===== src/rtl/chunk_packer_if.sv =====
// rtl/chunk_packer_if.sv - nibble-in / word-out bundle for chunk_packer; out_parity only with CHUNK_PACKER_PARITY_EN
interface chunk_packer_if #(
   parameter int CHUNKS = 2,
   parameter int DEPTH  = 4
) ();
   localparam int W  = 4 * CHUNKS;
   localparam int LW = $clog2(DEPTH) + 1;

   logic          have_output;
   logic [3:0]    in_bits;
   logic          flush;
   logic          out_valid;
   logic          out_ready;
   logic [W-1:0]  out_data;
   logic [LW-1:0] level;
   logic          overflow;
`ifdef CHUNK_PACKER_PARITY_EN
   logic          out_parity;
`endif

   modport master (
`ifdef CHUNK_PACKER_PARITY_EN
      input  out_parity,
`endif
      output have_output, in_bits, flush, out_ready,
      input  out_valid, out_data, level, overflow
   );

   modport slave (
`ifdef CHUNK_PACKER_PARITY_EN
      output out_parity,
`endif
      input  have_output, in_bits, flush, out_ready,
      output out_valid, out_data, level, overflow
   );
endinterface


===== src/rtl/chunk_packer.sv =====
// rtl/chunk_packer.sv - packs out_chunks nibbles MSB-first into words behind a FIFO; CHUNK_PACKER_PARITY_EN adds out_parity
module chunk_packer #(
   parameter int CHUNKS = 2,
   parameter int DEPTH  = 4
) (
   input logic           clk,
   input logic           reset,
   chunk_packer_if.slave bus
);
   localparam int W  = 4 * CHUNKS;
   localparam int IW = $clog2(CHUNKS + 1);
   localparam int PW = $clog2(DEPTH);
   localparam int LW = PW + 1;
`ifdef CHUNK_PACKER_PARITY_EN
   localparam int EW = W + 1;
`else
   localparam int EW = W;
`endif
   localparam logic [IW-1:0] LAST_IDX = IW'(CHUNKS - 1);
   localparam logic [LW-1:0] FULL_LVL = LW'(DEPTH);
   localparam logic [LW-1:0] ONE_LVL  = LW'(1);

   logic [IW-1:0] idx;
   logic [W-1:0]  asm_q;
   logic [W-1:0]  asm_next;
   logic          word_done;
   logic [EW-1:0] push_entry;

   logic [EW-1:0] mem [DEPTH];
   logic [PW-1:0] wr_ptr;
   logic [PW-1:0] rd_ptr;
   logic [PW-1:0] rd_next;
   logic [LW-1:0] count;
   logic [EW-1:0] head_q;
   logic          overflow_q;

   logic          empty;
   logic          full;
   logic          pop;
   logic          push;

   // Low nibbles of asm_q are always zero, so a flushed word is zero-filled for free.
   always_comb begin
      asm_next = asm_q;
      for (int k = 0; k < CHUNKS; k++) begin
         if (bus.have_output && idx == IW'(k))
            asm_next[W-1-4*k -: 4] = bus.in_bits;
      end
      word_done = (bus.have_output && idx == LAST_IDX) ||
                  (bus.flush && (bus.have_output || idx != '0));
   end

`ifdef CHUNK_PACKER_PARITY_EN
   assign push_entry = {^asm_next, asm_next};
`else
   assign push_entry = asm_next;
`endif

   assign empty   = (count == '0);
   assign full    = (count == FULL_LVL);
   assign pop     = !empty && bus.out_ready;
   assign push    = word_done && (!full || pop);
   assign rd_next = rd_ptr + 1'b1;

   always_ff @(posedge clk) begin
      if (reset) begin
         idx   <= '0;
         asm_q <= '0;
      end else if (word_done) begin
         idx   <= '0;
         asm_q <= '0;
      end else if (bus.have_output) begin
         idx   <= idx + 1'b1;
         asm_q <= asm_next;
      end
   end

   // On a full push+pop the write lands in the slot being vacated, which head_q already holds.
   always_ff @(posedge clk) begin
      if (!reset && push)
         mem[wr_ptr] <= push_entry;
   end

   always_ff @(posedge clk) begin
      if (reset) begin
         wr_ptr     <= '0;
         rd_ptr     <= '0;
         count      <= '0;
         head_q     <= '0;
         overflow_q <= 1'b0;
      end else begin
         if (push)
            wr_ptr <= wr_ptr + 1'b1;
         if (pop)
            rd_ptr <= rd_next;

         case ({push, pop})
            2'b10:   count <= count + 1'b1;
            2'b01:   count <= count - 1'b1;
            default: count <= count;
         endcase

         if (empty && push)
            head_q <= push_entry;
         else if (pop) begin
            if (count > ONE_LVL)
               head_q <= mem[rd_next];
            else if (push)
               head_q <= push_entry;
         end

         if (word_done && full && !pop)
            overflow_q <= 1'b1;
      end
   end

   assign bus.out_valid = !empty;
   assign bus.out_data  = head_q[W-1:0];
   assign bus.level     = count;
   assign bus.overflow  = overflow_q;
`ifdef CHUNK_PACKER_PARITY_EN
   assign bus.out_parity = head_q[W];
`endif

endmodule


===== src/flat_wrapper.sv =====
// flat-port wrapper written by rule: the top's interface ports become plain ports
module chunk_packer_flat 
#(
   parameter int CHUNKS = 2,
   parameter int DEPTH  = 4
)
  (clk, reset, bus_have_output, bus_in_bits, bus_flush, bus_out_ready, bus_out_valid, bus_out_data, bus_level, bus_overflow);
  chunk_packer_if #(.CHUNKS(CHUNKS), .DEPTH(DEPTH)) bus_i ();
  input logic clk;
  input logic reset;
  input wire logic [$bits(bus_i.have_output)-1:0] bus_have_output;
  input wire logic [$bits(bus_i.in_bits)-1:0] bus_in_bits;
  input wire logic [$bits(bus_i.flush)-1:0] bus_flush;
  input wire logic [$bits(bus_i.out_ready)-1:0] bus_out_ready;
  output wire logic [$bits(bus_i.out_valid)-1:0] bus_out_valid;
  output wire logic [$bits(bus_i.out_data)-1:0] bus_out_data;
  output wire logic [$bits(bus_i.level)-1:0] bus_level;
  output wire logic [$bits(bus_i.overflow)-1:0] bus_overflow;
  assign bus_i.have_output = bus_have_output;
  assign bus_i.in_bits = bus_in_bits;
  assign bus_i.flush = bus_flush;
  assign bus_i.out_ready = bus_out_ready;
  assign bus_out_valid = bus_i.out_valid;
  assign bus_out_data = bus_i.out_data;
  assign bus_level = bus_i.level;
  assign bus_overflow = bus_i.overflow;
  chunk_packer #(.CHUNKS(CHUNKS), .DEPTH(DEPTH)) u_core (.clk(clk), .reset(reset), .bus(bus_i));
endmodule

===== config.mk =====
export PLATFORM = asap7
export DESIGN_NAME = chunk_packer_flat
export DESIGN_NICKNAME = d
export VERILOG_FILES = /design/src/rtl/chunk_packer_if.sv /design/src/rtl/chunk_packer.sv /design/src/flat_wrapper.sv
export SDC_FILE = /design/constraint.sdc
export NUM_CORES = 1
export LEC_CHECK = 0
export BUFFER_PORTS_ARGS = -buffer_cell BUFx2_ASAP7_75t_R
export CAP_MARGIN = 20
export CORE_ASPECT_RATIO = 1.75
export CORE_MARGIN = 1
export CORE_UTILIZATION = 35
export CORNER = TC
export DETAILED_ROUTE_END_ITERATION = 12
export PLACE_DENSITY = 0.53
export SLEW_MARGIN = 40
export SYNTH_ARGS = -nofsm -noshare
export SYNTH_HDL_FRONTEND = slang
export SYNTH_SLANG_ARGS = --single-unit

===== constraint.sdc =====
# times in ps, capacitances in fF
create_clock -name clk -period 300 [get_ports clk]
set_input_delay 45 -clock clk [delete_from_list [all_inputs] [get_ports clk]]
set_output_delay 45 -clock clk [all_outputs]
set_load 5 [all_outputs]

Yosys cells after proc, flatten, opt, wreduce, memory -nomap -nowiden

Memory sizes are Yosys's and may differ from the RTL's.
Index checks and enable logic that the tools add are counted.

Memories: 1
Bits in registers: 26
Word-level logic and storage cells: 51
Memory bits (writable): 32
Output and inout bits: 13
Bits of input ports: 9

Muxes and demuxes: 9
$add $sub $neg: 5
Equal/unequal tests: 4
Reduce and logical (&&, ||, !) cells: 24
Order comparisons: 1

Memory list:

| name       | words | width | rd ports | clocked after memory_dff | wr ports | line               | text |
|---|---|---|---|---|---|---|---|
| u_core.mem | 4     | 8     | 1        | 0                        | 1        | chunk_packer.sv:29 | `logic [EW-1:0] mem [DEPTH];` |

Operators with widths:

| kind                                                                  | number |
|---|---|
| 8-bit two-way mux                                                     | 4 |
| 1-bit logical AND                                                     | 9 |
| 4-bit two-way mux                                                     | 2 |
| 2-bit by 1-bit adder with 2-bit output, second input constant         | 3 |
| 3-bit case mux with 2 select lines                                    | 1 |
| 2-bit nonzero test                                                    | 3 |
| 2-bit by 1-bit equality test with 1-bit output, second input constant | 2 |
| 1-bit zero test                                                       | 4 |
| 3-bit by 1-bit adder with 3-bit output, second input constant         | 1 |
| 3-bit equality test, second input constant                            | 1 |
| 3-bit by 1-bit > comparator with 1-bit output, second input constant  | 1 |
| 3-bit zero test                                                       | 1 |
| 1-bit logical OR                                                      | 3 |
| 3-bit nonzero test                                                    | 1 |
| 3-bit by 1-bit subtractor with 3-bit output, second input constant    | 1 |
| 2-bit equality test, second input constant                            | 1 |
| 2-bit zero test                                                       | 1 |
| 1-bit two-way mux                                                     | 2 |
| 2-bit AND reduction                                                   | 1 |
| 2-bit OR reduction                                                    | 1 |

Logic depth before layout (Yosys ltp)

Gate-level depths: netlist (run 1).

Depth in word-level cells: 9
Gate-level depth with buffers: 7

Worst setup path before layout (run 1)

Ideal clock, no wire load.

Path kind: register to register
From: register u_core.count[2], in the netlist u_core.bus.level[2]
To: memory u_core.mem[0][3] (netlist bit)
Data arrival time: 252.9 ps
Setup time: 21.3 ps
Clock period less this slack: 274.2 ps
Cell stages (with the launch flop): 7
Path slack: 25.8 ps
Buffers on the path: 1
Cells stage by stage: DFFHQNx1 -> INVx2 -> AND4x2 -> AOI211x1 -> BUFx6f -> AND3x1 -> AOI21x1

Longest elaborated chain between the ends: 8
Elaborated cells between the ends (all ways): 10
Those cells by class: eq/ne (1); mux (2); reduce/logical (7)

RTL lines:

| what                                        | line                | text |
|---|---|---|
| from (decl)                                 | chunk_packer.sv:33  | `logic [LW-1:0] count;` |
| from (signal assigned)                      | chunk_packer.sv:98  | `2'b10: count <= count + 1'b1;` |
| from (signal assigned)                      | chunk_packer.sv:99  | `2'b01: count <= count - 1'b1;` |
| from (signal assigned)                      | chunk_packer.sv:100 | `default: count <= count;` |
| 3-bit zero test                             | chunk_packer.sv:59  | `assign empty = (count == '0);` |
| 1-bit zero test                             | chunk_packer.sv:61  | `assign pop = !empty && bus.out_ready;` |
| 1-bit logical AND                           | chunk_packer.sv:61  |  |
| 1-bit logical OR (*)                        | chunk_packer.sv:62  | `assign push = word_done && (!full \|\| pop);` |
| 1-bit logical AND (*)                       | chunk_packer.sv:62  |  |
| 1-bit logical AND (*)                       | chunk_packer.sv:80  | `if (!reset && push)` |
| 1-bit two-way mux (*)                       | chunk_packer.sv:80  |  |
| 1-bit two-way mux (implied by the code) (*) | chunk_packer.sv:81  | `mem[wr_ptr] <= push_entry;` |
| to (decl)                                   | chunk_packer.sv:29  |  |

Every way passes the cells marked *; elsewhere a longest branch is shown, timed or not.

Final worst setup path (run 1)

From: register u_core.count[2], in the netlist u_core.bus.level[2]
To: output port bus_out_valid

Longest elaborated chain between the ends: 2

RTL lines:

| what            | line                | text |
|---|---|---|
| 3-bit zero test | chunk_packer.sv:59  |  |
| 1-bit zero test | chunk_packer.sv:117 | `assign bus.out_valid = !empty;` |
| to (decl)       | flat_wrapper.sv:15  | `output wire logic [$bits(bus_i.out_valid)-1:0] bus_out_valid;` |

No other way between the ends.

==> results of run 1 <==
state kept, by name (all words and copies together), names as in the netlist:
| name | flops |
|---|---|
| u_core.bus.out_data | 8 |
| u_core.bus.level | 3 |
| u_core.wr_ptr | 2 |
| u_core.mem | 32 |
| u_core.idx | 2 |
| u_core.rd_ptr | 2 |
| u_core.bus.overflow | 1 |
| u_core.asm_q | 8 |
power by group:
group | internal, mW | switching, mW
Sequential | 0.318 | 0.0323
Combinational | 0.0978 | 0.0881
Clock | 0.103 | 0.0882
cells in the final DEF (no fill, tap or decap), types with 3 or more instances in the layout:
cell type / instances
AO222x2: 8
BUFx4f: 3
NAND2x2: 4
AND3x1: 24
BUFx2: 21
BUFx3: 12
BUFx4: 9
AOI211x1: 3
AO21x1: 25
OR3x1: 4
DFFHQNx1: 58
OA21x2: 25
INVx1: 22
AND4x1: 6
OAI22x1: 8
NOR2x1: 13
NAND2x1: 7
AND2x2: 21
AOI21x1: 33
kinds of logic after synthesis:
family          share of synthesized area (%)
compound gates                           31.2
simple gates                             20.3
flops                                    41.7
buf+inv                                  6.07
xor+xnor                                0.791
worst max-delay path by stage:
stage	from	to	depth (start not counted)
6_report	u_core.bus.level[2]	bus_out_valid	4
3_5_place_dp	u_core.idx[1]	u_core.bus.out_data[6]	5
5_1_grt	u_core.bus.level[2]	bus_out_valid	4
2_1_floorplan	u_core.bus.level[2]	u_core.mem[0][3]	6
4_1_cts	u_core.bus.level[2]	bus_out_valid	4
3_3_place_gp	u_core.idx[1]	u_core.bus.out_data[5]	5
through the flow:
step / cells / utilization, % / total power [mW] / area, um2 / worst slack, ps
after floorplan: 298 / - / 0.522 / 40.6 / 25.8
after global placement: 418 / 39.4 / 0.545 / 44.8 / 22.0
after detailed placement: 418 / 39.4 / 0.547 / 44.8 / 21.3
after CTS: 434 / 41.0 / 0.731 / 46.7 / 2.94
after global routing: 434 / 41.1 / 0.751 / 46.7 / 1.26
final: 434 / 41.1 / 0.728 / 46.7 / 12.7
layer usage:
metal  vias to the layer above  track usage, %
M7                           -               0
M6                           0               0
M5                           0            2.31
M4                          20            1.82
M3                          86            13.6
M2                        1455            12.5
M1                        1110               -
area by class of cell:
type	instances	area, um2	share of cell area, %
Clock buffer	14	1.68	3.59
Multi-Input combinational cell	199	21.3	45.5
Timing Repair Buffer	33	2.58	5.52
Clock inverter	2	0.175	0.375
Tap cell	104	3.03	6.49
Sequential cell	58	16.9	36.2
Inverter	24	1.08	2.31
==> impl_metrics.ini, run 1 <==
[timing]
max_slew.worst_pin.slew_ps = 123
rsz0062_at_grt = false
finalSetupViolations = 0
min_period_over_period_pct = 95.8
clock_skew_ps = 4.05
hold_slack_ps = 10.9
maxSlewViolCount = 0
timing.slew.headroom_pct = 61.6
maxClockFrequency_mhz = 3480
hold_violations = 0
fin_tns_setup_ps = 0
timing.final.crit_period_ps = 287

[clocking]
post-cts-setup-buffer-count = 0
clock_sink_count = 58
htree_levels = 3
clk_pin_slew_worst_paths_ps = 21
max-clock-path-buffers = 2
tritoncts = done
cts_buffers = 9
worstSkewPairLatency_ps = 61
post_cts_resized = 0
hold_buffers = 0
clock-root-buffer = BUFx4

[synth]
post_synthesis_cell_type_count = 33
ys_async_sr_fraction_pct = 0
yosys-top-cells-count = DFFHQNx1 (58), AOI21x1 (33), AO21x1 (25), OA21x2 (25), AND3x1 (24)
post-synth-top-count-cell = DFFHQNx1
post_synth_main_area_contributors = DFFHQNx1 (42%), AOI21x1 (9.5%), OA21x2 (6.3%)
seq_area_frac_synth_pct = 41.7
cell_taking_the_most_area_after_synthesis = DFFHQNx1
post_synth.cell_area_avg_um2 = 0.136
synthesis.area_um2 = 40.6
ys_ff_latch = 58
synthFlopType = DFFHQNx1
netlist.area_leader.share_pct = 41.7
ys_warn_count = 1
synthesis.instances = 298
synthesis.nets = 307

[setup_path]
regToRegStartpoint = u_core.idx[1]
endpoint_class_of_the_critical_path = primary output
crit_path_top_delay_cell = DFFHQNx1
timing.critical_path.from_type = flop
critical-path-top-delay-family = simple AND/OR/NAND/NOR gates
arrival_ps = 242
worstPathBufferInverterCount = 2
critical_path.max_stage_delay_ps = 58
critPathKind = reg2out
setup.reg_to_reg.worst_slack_ps = 19
required_time_of_the_worst_setup_path_ps = 255
reg2regPathDepth = 5
path_cells = BUFx3 -> AND2x2 -> NAND2x2 -> BUFx2
timing.critical_path.fanout_max = 12
worst_r2r_endpoint = u_core.bus.out_data[7]

[hold_path]
worstHoldEndpoint = u_core.idx[1]
worstHoldStart = bus_have_output
min_path_type = in2reg
hold-path-cell-count = 2

[cells_and_area]
antenna_cells_inserted = 0
finalNetCount = 334
num-fill-cells = 622
area.growth.synth_to_final_pct = 15.1
post_route_cells_drive_above_1_share_pct = 36.1

[global_route]
grt_max_degree = 20
globalRouteTotalUtil_pct = 6.26
globalRoute.totalOverflow = 0
via_count_of_the_first_global_routing_pass = 2571
grt_first_pass_wirelength_mm = 1.27

[routing]
drtIter0Drc = 68
dr_wl_m3_um = 434
routed_wl_m4_um = 43
route.detailed.drc = 0
routed_wl_um = 786
drt.antenna.violating_nets = 0
avgRoutedWirePerCell_um = 1.81
highest-signal-layer = M5
drtPass1Iterations = 3
route.vias.total = 2671
detail_route.vias_per_cell = 6.15
routedLengthm2_um = 291

[floorplan]
die-area_um2 = 165
floorplan.io_pins = 22
floorplan.rows = 52
die_x_um = 10.1
placeableCoreArea_um2 = 114
die_y_um = 16.2
initial_utilization_pct = 35.7

[place]
total_of_buffers_placed_on_input_and_output_ports = 21
placer_s_final_routability_congestion_estimate = 0.529
dpl.hpwl_um = 617

[run]
max-cap-violations = 0

[power]
power.static_leakage_nw = 40.0
power.ir.vdd_worst_v = 0.00280
power-per-cell-area_nw_per_um2 = 15600

[status]
run_status = finished clean
Power figures use the tool's default switching activity.
==> run 2: changes to the inputs <==
--- a/config.mk
+++ b/config.mk
@@ -9,10 +9,10 @@
 export CAP_MARGIN = 20
 export CORE_ASPECT_RATIO = 1.75
 export CORE_MARGIN = 1
-export CORE_UTILIZATION = 35
+export CORE_UTILIZATION = 30
 export CORNER = TC
 export DETAILED_ROUTE_END_ITERATION = 12
-export PLACE_DENSITY = 0.53
+export PLACE_DENSITY = 0.48
 export SLEW_MARGIN = 40
 export SYNTH_ARGS = -nofsm -noshare
 export SYNTH_HDL_FRONTEND = slang
==> run 2 against run 1 <==
Largest power group unchanged. Routed wire length rose by 8.0%. Register-to-register slack about the same. Worst hold slack better by 1.2 ps. Combinational power is essentially flat. Power decreased by 1.5%. Critical path depth is the same. Utilization down 5.7 points. Die area rose by 14%. Flip-flop and latch count did not move. Sequential share of layout area about the same.
==> impl_metrics.ini, run 2 (same netlist as run 1, synthesis figures left out) <==
[floorplan]
placeableCoreArea_um2 = 132
floorplan.rows = 56
floorplan.io_pins = 22
die_y_um = 17.4
die-area_um2 = 188
die_x_um = 10.8
initial_utilization_pct = 30.7

[setup_path]
arrival_ps = 241
required_time_of_the_worst_setup_path_ps = 255
timing.critical_path.from_type = flop
endpoint_class_of_the_critical_path = primary output
path_cells = BUFx3 -> AND2x2 -> NAND2x2 -> BUFx2
critical_path.max_stage_delay_ps = 58
worstPathBufferInverterCount = 2
critPathKind = reg2out
crit_path_top_delay_cell = DFFHQNx1
critical-path-top-delay-family = simple AND/OR/NAND/NOR gates
timing.critical_path.fanout_max = 12

[routing]
routed_wl_m4_um = 42
routed_wl_um = 849
avgRoutedWirePerCell_um = 1.93
dr_wl_m3_um = 477
drt.antenna.violating_nets = 0
drtIter0Drc = 31
route.vias.total = 2674
drtPass1Iterations = 4
route.detailed.drc = 0
routedLengthm2_um = 310
detail_route.vias_per_cell = 6.06

[timing]
rsz0062_at_grt = false
clock_skew_ps = 3.58
fin_tns_setup_ps = 0
timing.slew.headroom_pct = 58.8
hold_violations = 0
maxSlewViolCount = 0
maxClockFrequency_mhz = 3500
max_slew.worst_pin.slew_ps = 132
min_period_over_period_pct = 95.2
hold_slack_ps = 12.2
timing.final.crit_period_ps = 286
finalSetupViolations = 0

[clocking]
clock_sink_count = 58
worstSkewPairLatency_ps = 62
tritoncts = done
hold_buffers = 0
cts_buffers = 9
clock-root-buffer = BUFx4
clk_pin_slew_worst_paths_ps = 20
htree_levels = 3
max-clock-path-buffers = 2

[cells_and_area]
mostFrequentLayoutCells = DFFHQNx1 (58), AOI21x1 (33), AO21x1 (25), OA21x2 (25), AND3x1 (24)
post_route_cells_drive_above_1_share_pct = 35.9
area.growth.synth_to_final_pct = 15.2
largest_register_ff_count = 32
finalNonFillerCells = 441
finalNetCount = 334
antenna_cells_inserted = 0
max_flop_register = u_core.mem
commonest_non_fill_non_tap_cell_in_the_layout = DFFHQNx1
final_core_util_pct = 35.4

[hold_path]
min_path_type = in2reg

[place]
placed_insts = 426
total_of_buffers_placed_on_input_and_output_ports = 21
dpl.hpwl_um = 654
placer_s_final_routability_congestion_estimate = 0.533

[global_route]
via_count_of_the_first_global_routing_pass = 2612
grt_first_pass_wirelength_mm = 1.34
globalRoute.totalOverflow = 0
globalRouteTotalUtil_pct = 5.87
grt_max_degree = 20

[status]
run_status = finished clean

[run]
max-cap-violations = 0

[power]
power-per-cell-area_nw_per_um2 = 15300
power.static_leakage_nw = 39.7
power.ir.vdd_worst_v = 0.00335
run 2: changes by cell type in the layout (fill, tap and decap cells not counted), sizes merged:
| cell | change |
|---|---|
| INV | -1 |
run 2: layer usage:
metal	vias to the layer above	share of wire (%)	global-route usage, %
M1	1109	-	-
M4	17	4.9	2.09
M7	-	0	0
M5	0	2.1	1.96
M3	81	56	13.1
M6	0	0	0
M2	1467	37	11.2
run 2: final cells by class:
cell class	count	area (um2)
fillers	654	85.5
multi-input cells	199	21.3
flip-flops and latches	58	16.9
well taps	112	3.27
repair buffers	33	2.58
clock buffers	14	1.59
inverters	24	1.08
clock inverters	1	0.0729
run 2: power breakdown:
part | internal (mW) | total, mW | switching, mW
clock network | 0.0953 | 0.178 | 0.0826
logic | 0.0978 | 0.187 | 0.0893
registers | 0.318 | 0.351 | 0.0329
run 2: worst paths after layout:
kind                          startpoint                     end  slack [ps]  depth (start not counted)
setup reg to reg           u_core.idx[1]  u_core.bus.out_data[3]          20                          5
setup / recovery     u_core.bus.level[2]           bus_out_valid          14                          4
hold / removal           bus_have_output           u_core.idx[1]          12                          2
hold reg to reg   u_core.bus.out_data[6]  u_core.bus.out_data[6]          52                          1
run 2: per-stage QoR:
stage	instance area, um2	power [mW]	worst slack (ps)
floorplan	40.6	0.522	25.8
global placement	45.0	0.547	23.1
detailed placement	45.0	0.549	21.6
CTS	46.7	0.719	6.09
global route	46.8	0.739	5.21
finish	46.8	0.716	14.3
run 2: timing repair:
action	in CTS	in global routing
gates resized for setup	0	1
setup buffers	0	0
endpoints found under the setup margin	0	1
